<file path="src/rtl/mc14500_sequencer.sv">
// Program sequencer for the MC14500 ICU: program counter, return stack and halt control.
// Program memory is read combinationally; one instruction executes per X2 cycle.
module mc14500_sequencer #(
  parameter int unsigned ADDR_W      = 8,
  parameter int unsigned STACK_DEPTH = 4
) (
  input  logic              X2,
  input  logic              RST_N,
  input  logic              RUN,
  input  logic              JMP,
  input  logic              RTN,
  input  logic              FLAG_F,
  output logic [ADDR_W-1:0] MEM_ADDR,
  input  logic [ADDR_W+3:0] MEM_DATA,
  output logic [3:0]        I,
  output logic [ADDR_W-1:0] IO_ADDR,
  output logic              HALTED,
  output logic              STK_ERR
);

  localparam int unsigned PTR_W = (STACK_DEPTH > 1) ? $clog2(STACK_DEPTH) : 1;
  localparam int unsigned SP_W  = $clog2(STACK_DEPTH + 1);
  localparam logic [SP_W-1:0] SP_FULL = SP_W'(STACK_DEPTH);

  typedef enum logic {
    S_RUN,
    S_HALT
  } state_t;

  state_t             state_q, state_d;
  logic [ADDR_W-1:0]  pc_q, pc_d, pc_inc;
  logic [SP_W-1:0]    sp_q, sp_d;
  logic [PTR_W-1:0]   ptr_q, ptr_d;
  logic               err_q, err_d;
  logic               push;
  logic [ADDR_W-1:0]  stack [STACK_DEPTH];
  logic [ADDR_W-1:0]  top;
  logic [3:0]         opcode;
  logic [ADDR_W-1:0]  operand;

  assign opcode   = MEM_DATA[ADDR_W+3:ADDR_W];
  assign operand  = MEM_DATA[ADDR_W-1:0];
  assign pc_inc   = pc_q + ADDR_W'(1);
  // ptr_q indexes the next free slot; once full it points at the oldest entry,
  // so a push into a full stack overwrites the oldest value naturally.
  assign top      = stack[ptr_q - PTR_W'(1)];
  assign MEM_ADDR = pc_q;
  assign STK_ERR  = err_q;

  always_comb begin
    state_d = state_q;
    pc_d    = pc_q;
    sp_d    = sp_q;
    ptr_d   = ptr_q;
    err_d   = err_q;
    push    = 1'b0;
    I       = 4'h0;
    IO_ADDR = '0;
    HALTED  = 1'b0;
    case (state_q)
      S_RUN: begin
        I       = opcode;
        IO_ADDR = operand;
        if (FLAG_F) begin
          pc_d    = pc_inc;
          state_d = S_HALT;
        end else if (JMP) begin
          push  = 1'b1;
          pc_d  = operand;
          ptr_d = ptr_q + PTR_W'(1);
          if (sp_q == SP_FULL) err_d = 1'b1;
          else                 sp_d  = sp_q + SP_W'(1);
        end else if (RTN) begin
          if (sp_q == '0) begin
            pc_d  = '0;
            err_d = 1'b1;
          end else begin
            pc_d  = top;
            ptr_d = ptr_q - PTR_W'(1);
            sp_d  = sp_q - SP_W'(1);
          end
        end else begin
          pc_d = pc_inc;
        end
      end
      S_HALT: begin
        HALTED = 1'b1;
        if (RUN) state_d = S_RUN;
      end
      default: state_d = S_RUN;
    endcase
  end

  always_ff @(posedge X2 or negedge RST_N) begin
    if (!RST_N) begin
      state_q <= S_RUN;
      pc_q    <= '0;
      sp_q    <= '0;
      ptr_q   <= '0;
      err_q   <= 1'b0;
    end else begin
      state_q <= state_d;
      pc_q    <= pc_d;
      sp_q    <= sp_d;
      ptr_q   <= ptr_d;
      err_q   <= err_d;
    end
  end

  // Stack storage needs no reset: SP/pointer reset makes old contents unreachable.
  always_ff @(posedge X2) begin
    if (push) stack[ptr_q] <= pc_inc;
  end

endmodule
</file>
<file path="config.mk">
export PLATFORM = ihp-sg13g2
export DESIGN_NAME = mc14500_sequencer
export DESIGN_NICKNAME = d
export VERILOG_FILES = /design/src/rtl/mc14500_sequencer.sv
export SDC_FILE = /design/constraint.sdc
export NUM_CORES = 1
export LEC_CHECK = 0
export BUFFER_PORTS_ARGS = -buffer_cell sg13g2_buf_2
export CAP_MARGIN = 20
export CORE_MARGIN = 25
export CORE_UTILIZATION = 50
export DETAILED_ROUTE_END_ITERATION = 16
export GPL_ROUTABILITY_DRIVEN = 1
export PLACE_DENSITY_LB_ADDON = 0.2
export SYNTH_ARGS = -nofsm -noshare
export SYNTH_HDL_FRONTEND = slang
export SYNTH_SLANG_ARGS = --single-unit
</file>
<file path="constraint.sdc">
create_clock -name X2 -period 1.9 [get_ports X2]
set_input_delay 0.38 -clock X2 [delete_from_list [all_inputs] [get_ports X2]]
set_output_delay 0.38 -clock X2 [all_outputs]
set_load 0.01 [all_outputs]
</file>
==> results of run 1 <==
[worst paths after layout]
path / cells past startpoint / slack [ps] / end / startpoint
max in group asynchronous: 2 / 1220 / MEM_ADDR[0] / RST_N
min: 2 / 290 / stack[3][7] / stack[3][7]
min in group asynchronous: 1 / 400 / MEM_ADDR[6] / RST_N
max: 4 / 490 / IO_ADDR[3] / state_q
min reg2reg: 2 / 290 / stack[3][7] / stack[3][7]
max reg2reg: 5 / 550 / stack[2][5] / ptr_q[0]
[metrics by stage]
| step | cell area [sq um] | setup WS (ps) | hold WS [ps] | std cells |
|---|---|---|---|---|
| 4_1_cts | 5310 | 467 | 292 | 345 |
| 3_3_place_gp | 5170 | 500 | 273 | 335 |
| 3_5_place_dp | 5170 | 444 | 278 | 335 |
| 5_1_grt | 5310 | 392 | 312 | 345 |
| 2_1_floorplan | 4990 | 748 | 262 | 297 |
| 6_report | 5310 | 489 | 292 | 345 |
[cells in the final DEF, fill, tap and decap left out]
cell / instances
mux2_1: 4
xnor2_1: 7
and2_1: 9
inv_1: 7
and4_1: 3
a22oi_1: 4
or3_1: 3
xor2_1: 4
nand2b_1: 5
nor4_1: 1
a21o_1: 2
nand2_1: 17
nor2_1: 27
and3_1: 1
buf_4: 9
nand4_1: 6
tiehi: 32
a221oi_1: 6
or2_1: 2
dfrbpq_1: 47
buf_1: 19
nand3_1: 3
mux4_1: 8
nor2b_2: 1
nor2b_1: 20
o21ai_1: 22
a21oi_1: 27
nor3_1: 7
nor4_2: 2
buf_2: 40
[flip-flops by register name, summed over array words and instances (netlist names)]
register and cells:
ptr_q 2, STK_ERR 1, state_q 1, stack 32, sp_q 3, MEM_ADDR 8
[cell type report]
| type | count | area share [%] |
|---|---|---|
| Sequential cell | 47 | 43.4 |
| Multi-Input combinational cell | 191 | 39.6 |
| Timing Repair Buffer | 59 | 9.44 |
| Tie cell | 32 | 4.38 |
| Clock buffer | 9 | 2.46 |
| Inverter | 6 | 0.616 |
| Clock inverter | 1 | 0.103 |
[worst max-delay path, stage by stage, from the launching register on]
cell	delay [ps]
dfrbpq_1	220
buf_1	200
buf_1	210
nor2b_1	70
buf_2	90
[cell families (layout without fill, tap and decap cells)]
| family | count (synthesis) | after routing | synth area share (%) |
|---|---|---|---|
| AOI/OAI and AO/OA | 61 | 61 | 12.6 |
| muxes | 12 | 12 | 7.92 |
| xor gates and xnor gates | 11 | 11 | 3.35 |
| DFF | 47 | 47 | 48.3 |
| other | 1 | 32 | 0.152 |
| buffers and inverters | 27 | 75 | 7.39 |
| and+or+nand+nor | 107 | 107 | 20.2 |
[layer usage]
metal | up-vias | global-route usage [%] | wire (um)
Metal1 | 1097 | - | -
Metal2 | 947 | 14.8 | 4840
Metal3 | 21 | 8.21 | 3610
Metal4 | 0 | 0 | 94
Metal5 | - | 0 | 0
[power by group through the flow]
stage | Sequential (mW) | Clock (mW) | Combinational, mW
6_report | 2.17 | 0.387 | 1.13
5_1_grt | 2.21 | 0.438 | 1.28
4_1_cts | 2.17 | 0.402 | 1.14
3_5_place_dp | 2.19 | 0 | 1.14
3_3_place_gp | 2.19 | 0 | 1.11
2_1_floorplan | 2.13 | 0 | 0.936
==> flow_metrics.py, run 1 <==
metrics = {
    "yosys": {
        "synthCells": 266,
        "synth_common_cells": "dfrbpq_1, a21oi_1, nor2_1",
        "syn_avg_cell_area_sq_um": 17.9,
        "synth_seq_cells": 47,
        "ys.flop_type": "dfrbpq_1",
        "yosysMostFrequentCell": "dfrbpq_1",
        "syn_area_sq_um": 4760,
        "post_synth_num_cell_types": 31,
        "yosys.area.top_type": "dfrbpq_1",
        "synth_top_area_share_pct": 48.3,
        "ys_warn_count": 1,
        "synth_area_leaders": "dfrbpq_1, mux4_1, a21oi_1",
        "seq_area_frac_synth_pct": 48.3,
    },
    "finish": {
        "area_growth_pct": 11.4,
        "final-seq-area_sq_um": 2300,
        "multi_input_area_sq_um": 2100,
        "final_layout_size_suffix_gt1_share_pct": 15.1,
        "post-route-util_pct": 57.9,
        "nFillCells": 522,
        "insertedDiodeCount": 0,
        "nNetsFinal": 364,
    },
    "clocking": {
        "path_clk_slew_ps": 50,
        "hold_buffers": 0,
        "postCtsSetupBuffers": 0,
        "cts_resized": 0,
        "htree_levels": 3,
        "root_buffer": "buf_4",
        "cts.sinks": 47,
        "clk_latency_ps": 230,
        "cts_buffer_depth": 2,
        "cts-buffers-inserted": 9,
        "cts_tree": "done",
    },
    "drt": {
        "first_pass_iters": 4,
        "drc": 0,
        "via_per_inst": 5.99,
        "via_count": 2065,
        "drt_iter0_drc": 136,
        "drt_wl_total_um": 8540,
        "ant_nets": 0,
        "wl_per_cell_um": 24.8,
    },
    "global_routing": {
        "grt_pass1_vias": 2135,
        "grt.overflow.total": 0,
        "grt_max_degree": 9,
        "antenna_found_initial": 0,
        "grt_first_pass_wirelength_um": 13500,
        "grt_usage_pct": 5.56,
    },
    "pwr": {
        "clkPwrFrac_pct": 10.5,
        "power_density_nw_per_um2": 695,
        "comb_power_share_pct": 30.7,
        "leakage_nw": 263,
        "pwr-share-seq_pct": 58.8,
        "total_power_mw": 3.69,
        "p_sw_share_pct": 27.3,
        "switching_power_mw": 1.01,
        "peakVddDrop_v": 0.00810,
        "intPower_mw": 2.68,
    },
    "sta": {
        "rsz0062_at_grt": "no",
        "maxSlewHeadroom_pct": 83.8,
        "finalCriticalPeriod_ps": 1410,
        "hold_viol": 0,
        "tns_ps": 0,
        "timing.final.crit_share_pct": 74.2,
        "skew_ps": 4.48,
        "setup_viol": 0,
        "drv_fanout": 0,
        "final_max_slew_viol_count": 0,
        "fmax_mhz": 709,
        "worst_pin_slew_ps": 407,
    },
    "floorplan": {
        "num_tap_cells": 0,
        "die_y_um": 148,
        "dieArea_sq_um": 21800,
        "ioPinCount": 40,
        "initial_core_util_pct": 52.0,
        "die_x_um": 148,
        "core_area_sq_um": 9160,
        "std_cell_rows": 25,
    },
    "setup_path": {
        "end_kind": "primary output",
        "arrival_ps": 1030,
        "crit_required_ps": 1520,
        "worstSetupPathType": "reg -> out",
        "path_max_fanout": 8,
        "start_kind": "flip-flop",
    },
    "flow_run": {
        "maxCapViolCount": 0,
    },
    "placed_design": {
        "port_buffers": 39,
        "gp_congestion": 0.517,
        "dp_hpwl_um": 6660,
    },
    "hold_path": {
        "min_path_type": "reg -> reg",
    },
    "outcome": {
        "status": "finished clean",
    },
}
No activity file was read; power rests on OpenSTA's default activity.
==> run 2: changes to the inputs <==
--- a/config.mk
+++ b/config.mk
@@ -5,6 +5,7 @@
 export SDC_FILE = /design/constraint.sdc
 export NUM_CORES = 1
 export LEC_CHECK = 0
+export ABC_AREA = 1
 export BUFFER_PORTS_ARGS = -buffer_cell sg13g2_buf_2
 export CAP_MARGIN = 20
 export CORE_MARGIN = 25
==> constraint.sdc (replaced) <==
create_clock -name X2 -period 1.25 [get_ports X2]
set_input_delay 0.25 -clock X2 [delete_from_list [all_inputs] [get_ports X2]]
set_output_delay 0.25 -clock X2 [all_outputs]
set_load 0.01 [all_outputs]
==> run 2 against run 1 <==
Compared with the run above: critical path type is now reg -> reg; sequential share of layout area is 0.84 points lower; sequential cell count stayed put; largest power group unchanged; routed wire length is 7.4% higher; global-route usage is 0.43 points higher; synthesized cell count is 22% higher; count of clock-buffer cells in the layout stayed put; final cell count is 21% higher.
==> flow_metrics.py, run 2 <==
metrics = {
    "outcome": {
        "status": "finished clean",
    },
    "sta": {
        "finalCriticalPeriod_ps": 1180,
        "final_max_slew_viol_count": 0,
        "whs_ps": 162,
        "maxSlewHeadroom_pct": 90.8,
        "hold_viol": 0,
        "skew_ps": 9.86,
        "drv_fanout": 0,
        "timing.final.crit_share_pct": 94.3,
        "worst_pin_slew_ps": 231,
        "fmax_mhz": 848,
        "setup_viol": 0,
        "tns_ps": 0,
    },
    "yosys": {
        "synth_compound_area_share_pct": 11.8,
        "muxShareOfSynthArea_pct": 0.788,
        "yosys.area.top_type": "dfrbpq_1",
        "synthCells": 324,
        "synth_top_area_share_pct": 50.0,
        "synth_common_cells": "nand2_1, nor2_1, dfrbpq_1",
        "yosysMostFrequentCell": "nand2_1",
        "synth_xor_area_share_pct": 2.84,
        "synth_comb_area_leader": "simple AND/OR/NAND/NOR gates",
        "synth_seq_cells": 47,
        "post_synth_num_cell_types": 27,
        "synth_area_leaders": "dfrbpq_1, nand2_1, nor2_1",
        "ys_warn_count": 1,
        "synth-simple-area-share_pct": 28.2,
        "ys.flop_type": "dfrbpq_1",
        "syn_area_sq_um": 4610,
        "seq_area_frac_synth_pct": 50.0,
        "syn_avg_cell_area_sq_um": 14.2,
    },
    "setup_path": {
        "slowest_delay_ps": 240,
        "r2r_slack_ps": 70,
        "crit_slowest_cell": "dfrbpq_1",
        "start_kind": "flip-flop",
        "reg2reg_to": "stack[2][7]",
        "timing.rr.start": "MEM_ADDR[1]",
        "r2r_cells": 7,
        "crit_chain": "nand3_1 -> nor3_2 -> nand3_1 -> nand2_1 -> nand2_2 -> inv_2 -> a21oi_1",
        "path_max_fanout": 5,
        "arrival_ps": 1290,
        "worstSetupPathType": "reg -> reg",
        "end_kind": "flip-flop",
        "crit_path_frequent_cell": "nand3_1",
        "crit_required_ps": 1360,
    },
    "drt": {
        "ant_nets": 0,
        "first_pass_iters": 4,
        "wl_per_cell_um": 22.0,
        "drt_iter0_drc": 183,
        "via_count": 2272,
        "via_per_inst": 5.44,
        "drt_wl_total_um": 9180,
        "drc": 0,
    },
    "placed_design": {
        "dp_cells": 405,
        "gp_congestion": 0.475,
        "port_buffers": 39,
        "dp_hpwl_um": 7460,
    },
    "floorplan": {
        "core_area_sq_um": 9030,
        "ioPinCount": 40,
        "dieArea_sq_um": 21300,
        "initial_core_util_pct": 51.0,
        "die_y_um": 146,
        "std_cell_rows": 25,
        "num_tap_cells": 0,
        "die_x_um": 146,
    },
    "global_routing": {
        "antenna_found_initial": 0,
        "grt_usage_pct": 5.99,
        "grt_max_degree": 9,
        "grt_first_pass_wirelength_um": 14400,
        "grt.overflow.total": 0,
        "grt_pass1_vias": 2286,
    },
    "finish": {
        "area_growth_pct": 17.5,
        "nFillCells": 527,
        "final_layout_size_suffix_gt1_share_pct": 17.0,
        "finalNonFillerCells": 418,
        "largest_reg_flops": 32,
        "insertedDiodeCount": 0,
        "largest_register": "stack",
        "multi_input_area_sq_um": 2020,
        "layout_common_cells": "nand2_1, nor2_1, buf_2",
        "final-seq-area_sq_um": 2300,
        "nNetsFinal": 437,
        "layout_commonest_cell": "nand2_1",
    },
    "clocking": {
        "cts-buffers-inserted": 9,
        "clk_latency_ps": 230,
        "cts_tree": "done",
        "hold_buffers": 0,
        "htree_levels": 3,
        "root_buffer": "buf_4",
        "cts.sinks": 47,
        "cts_buffer_depth": 2,
        "path_clk_slew_ps": 50,
    },
    "pwr": {
        "power_density_nw_per_um2": 1030,
        "peakVddDrop_v": 0.00844,
        "total_power_mw": 5.60,
        "leakage_nw": 243,
    },
    "hold_path": {
        "whs_path_depth": 2,
        "hold_end": "state_q",
        "min_path_type": "in -> reg",
        "holdCritStartpoint": "RUN",
    },
    "flow_run": {
        "maxCapViolCount": 0,
    },
}
[run 2: metrics by stage]
step,util [%],cell area (sq um),setup WS (ps)
final,60.0,5410,71.0
after global routing,60.0,5410,-10.9
after CTS,59.6,5380,71.5
after detailed placement,58.1,5240,19.4
after global placement,58.1,5240,83.1
after floorplan,-,4830,163
[run 2: metal layers]
metal   part of all wire, %  vias to the layer above  wire [um]  GRT usage (%)
Metal5                    0                        -          0              0
Metal4                  2.6                        0        241              0
Metal3                   40                       41       3690           8.67
Metal2                   57                     1014       5250           16.2
Metal1                    -                     1217          -              -
[run 2: area by class of cell]
cell class                      instances  share of cell area [%]
Clock buffer                            9                    2.41
Clock inverter                          1                   0.101
Inverter                               31                    3.15
Multi-Input combinational cell        234                    37.3
Sequential cell                        47                    42.6
Tie cell                               32                    4.29
Timing Repair Buffer                   64                    10.2
[run 2: cell families after synthesis]
kind of cell,Yosys count
xor+xnor,9
simple gates,165
other cells,1
mux,2
compound gates,58
buf+inv,42
flops,47
[run 2: how the worst max path moves through the flow]
| stage | from | end | cells after the start |
|---|---|---|---|
| 3_3_place_gp | FLAG_F | stack[1][6] | 7 |
| 2_1_floorplan | MEM_ADDR[0] | MEM_ADDR[5] | 7 |
| 5_1_grt | MEM_ADDR[1] | stack[3][6] | 6 |
| 6_report | MEM_ADDR[1] | stack[2][7] | 7 |
| 4_1_cts | state_q | stack[1][4] | 6 |
| 3_5_place_dp | FLAG_F | stack[1][4] | 7 |
[run 2: report_power, final]
part	switching (mW)	internal, mW
Combinational	0.986	0.703
Clock	0.334	0.268
Sequential	0.318	2.99
Total	1.64	3.96
[run 2: what timing repair did]
action                                  in CTS  in global routing
gates resized for setup                      0                  4
setup buffers                                0                  3
hold endpoints to repair                     0                  0
endpoints found under the setup margin       0                 17
[run 2: worst max-delay path, delay by kind of cell (launching register included)]
| kind | cells | cell delay, ps |
|---|---|---|
| simple gates | 5 | 670 |
| flops | 1 | 240 |
| compound gates | 1 | 70 |
| buf+inv | 1 | 60 |
==> run 3: changes to the inputs <==
--- a/config.mk
+++ b/config.mk
@@ -12,6 +12,7 @@
 export CORE_UTILIZATION = 50
 export DETAILED_ROUTE_END_ITERATION = 16
 export GPL_ROUTABILITY_DRIVEN = 1
+export HOLD_SLACK_MARGIN = 0.1
 export PLACE_DENSITY_LB_ADDON = 0.2
 export SYNTH_ARGS = -nofsm -noshare
 export SYNTH_HDL_FRONTEND = slang
==> constraint.sdc (replaced) <==
create_clock -name X2 -period 1.1 [get_ports X2]
set_input_delay 0.22 -clock X2 [delete_from_list [all_inputs] [get_ports X2]]
set_output_delay 0.22 -clock X2 [all_outputs]
set_load 0.01 [all_outputs]
==> run 3 against run 2 <==
Compared with the run above: critical path depth is the same; sequential power grew 12%; setup slack got worse by 11 ps; combinational power increased by 26%; final cell count is 5.5% higher; count of clock-buffer cells in the layout is the same; power grew 16%; largest power group unchanged.
==> flow_metrics.py, run 3 (same netlist as run 2, synthesis figures left out) <==
metrics = {
    "pwr": {
        "power_density_nw_per_um2": 1150,
        "switching_power_mw": 1.90,
        "leakage_nw": 236,
        "intPower_mw": 4.62,
        "comb_power_share_pct": 32.6,
        "p_sw_share_pct": 29.1,
        "pwr-share-seq_pct": 57.0,
        "peakVddDrop_v": 0.0149,
        "clkPwrFrac_pct": 10.4,
    },
    "hold_path": {
        "min_path_type": "in -> async",
    },
    "setup_path": {
        "worstSetupPathType": "reg -> reg",
        "start_kind": "flip-flop",
        "arrival_ps": 1150,
        "end_kind": "flip-flop",
        "crit_required_ps": 1210,
        "path_max_fanout": 5,
    },
    "finish": {
        "layout_commonest_cell": "nand2_1",
        "post-route-util_pct": 62.7,
        "largest_reg_flops": 32,
        "final_layout_size_suffix_gt1_share_pct": 18.8,
        "largest_register": "stack",
        "finalNonFillerCells": 441,
        "nNetsFinal": 460,
        "area_growth_pct": 22.8,
        "layout_common_cells": "nand2_1, nor2_1, buf_2",
        "insertedDiodeCount": 0,
        "nFillCells": 487,
    },
    "drt": {
        "drt_wl_total_um": 9220,
        "first_pass_iters": 4,
        "drc": 0,
        "wl_per_cell_um": 20.9,
        "via_count": 2383,
        "ant_nets": 0,
        "drt_iter0_drc": 205,
        "via_per_inst": 5.40,
    },
    "floorplan": {
        "num_tap_cells": 0,
        "core_area_sq_um": 9030,
        "initial_core_util_pct": 51.0,
        "dieArea_sq_um": 21300,
        "die_y_um": 146,
        "ioPinCount": 40,
        "std_cell_rows": 25,
        "die_x_um": 146,
    },
    "global_routing": {
        "antenna_found_initial": 0,
        "grt.overflow.total": 0,
        "grt_pass1_vias": 2292,
        "grt_usage_pct": 5.83,
        "grt_first_pass_wirelength_um": 14200,
        "grt_max_degree": 9,
    },
    "sta": {
        "drv_fanout": 0,
        "worst_pin_slew_ps": 194,
        "timing.final.crit_share_pct": 94.6,
        "fmax_mhz": 961,
        "hold_viol": 0,
        "maxSlewHeadroom_pct": 92.2,
        "setup_viol": 0,
        "finalCriticalPeriod_ps": 1040,
        "skew_ps": 4.57,
        "final_max_slew_viol_count": 0,
        "rsz0062_at_grt": "yes",
    },
    "placed_design": {
        "dp_cells": 427,
        "port_buffers": 39,
        "dp_hpwl_um": 7250,
        "gp_congestion": 0.476,
    },
    "clocking": {
        "htree_levels": 3,
        "cts.sinks": 47,
        "root_buffer": "buf_4",
        "path_clk_slew_ps": 50,
        "cts-buffers-inserted": 9,
        "cts_tree": "done",
        "clk_latency_ps": 230,
        "cts_buffer_depth": 2,
    },
    "flow_run": {
        "maxCapViolCount": 0,
    },
    "outcome": {
        "status": "finished clean",
    },
}
run 3: layout make-up:
type                            instances  area (sq um)  area share [%]
Clock buffer                            9           131            2.31
Clock inverter                          1          5.44          0.0962
Inverter                               31           176            3.11
Multi-Input combinational cell        234          2040            36.2
Sequential cell                        47          2310            40.8
Tie cell                               32           232            4.11
Timing Repair Buffer                   87           758            13.4
run 3: worst paths after layout:
check | startpoint | to | slack (ps) | cells after the start
setup / recovery | MEM_ADDR[1] | stack[0][7] | 60 | 7
min in group X2 | MEM_DATA[4] | MEM_ADDR[4] | 260 | 5
hold reg to reg | STK_ERR | STK_ERR | 280 | 1
setup reg to reg | MEM_ADDR[1] | stack[0][7] | 60 | 7
hold / removal | RST_N | STK_ERR | 250 | 1
max in group asynchronous | RST_N | MEM_ADDR[3] | 640 | 2
run 3: metrics by stage:
stage,hold slack (ps),instance area [sq um],worst slack (ps),power (mW),TNS (ps)
2_1_floorplan,266,4830,12.8,5.01,0
3_3_place_gp,274,5410,-31.4,5.69,-31.4
3_5_place_dp,275,5410,-11.1,5.74,-15.0
4_1_cts,114,5540,9.78,6.42,0
5_1_grt,235,5660,-16.2,6.92,-53.4
6_report,246,5660,59.8,6.51,0
run 3: metal layers:
layer	track usage [%]	vias up	routed length, um
Metal1	-	1257	-
Metal5	0	-	0
Metal3	8.32	61	3590
Metal4	0	0	300
Metal2	15.9	1065	5330
run 3: repair_timing:
action / in CTS / in global routing
gates resized for setup: 1 / 19
endpoints found under the setup margin: 8 / 37
endpoints found under the hold margin: 0 / 1
setup buffers: 0 / 3
pin swaps: 0 / 2
hold buffers: 0 / 1
run 3: power by group through the flow:
stage,sequential (mW),combinational (mW),clock [mW]
floorplan,3.67,1.34,0
global placement,3.71,1.98,0
CTS,3.70,2.03,0.690
detailed placement,3.73,2.01,0
finish,3.71,2.13,0.675
global route,3.78,2.39,0.750
run 3: worst max-delay path, cell delays in order (launching register included):
cell	delay, ps
dfrbpq_1	200
nand3_1	130
nor3_2	180
nand3_1	160
nand2_1	70
nand2_2	80
inv_4	50
a21oi_1	60
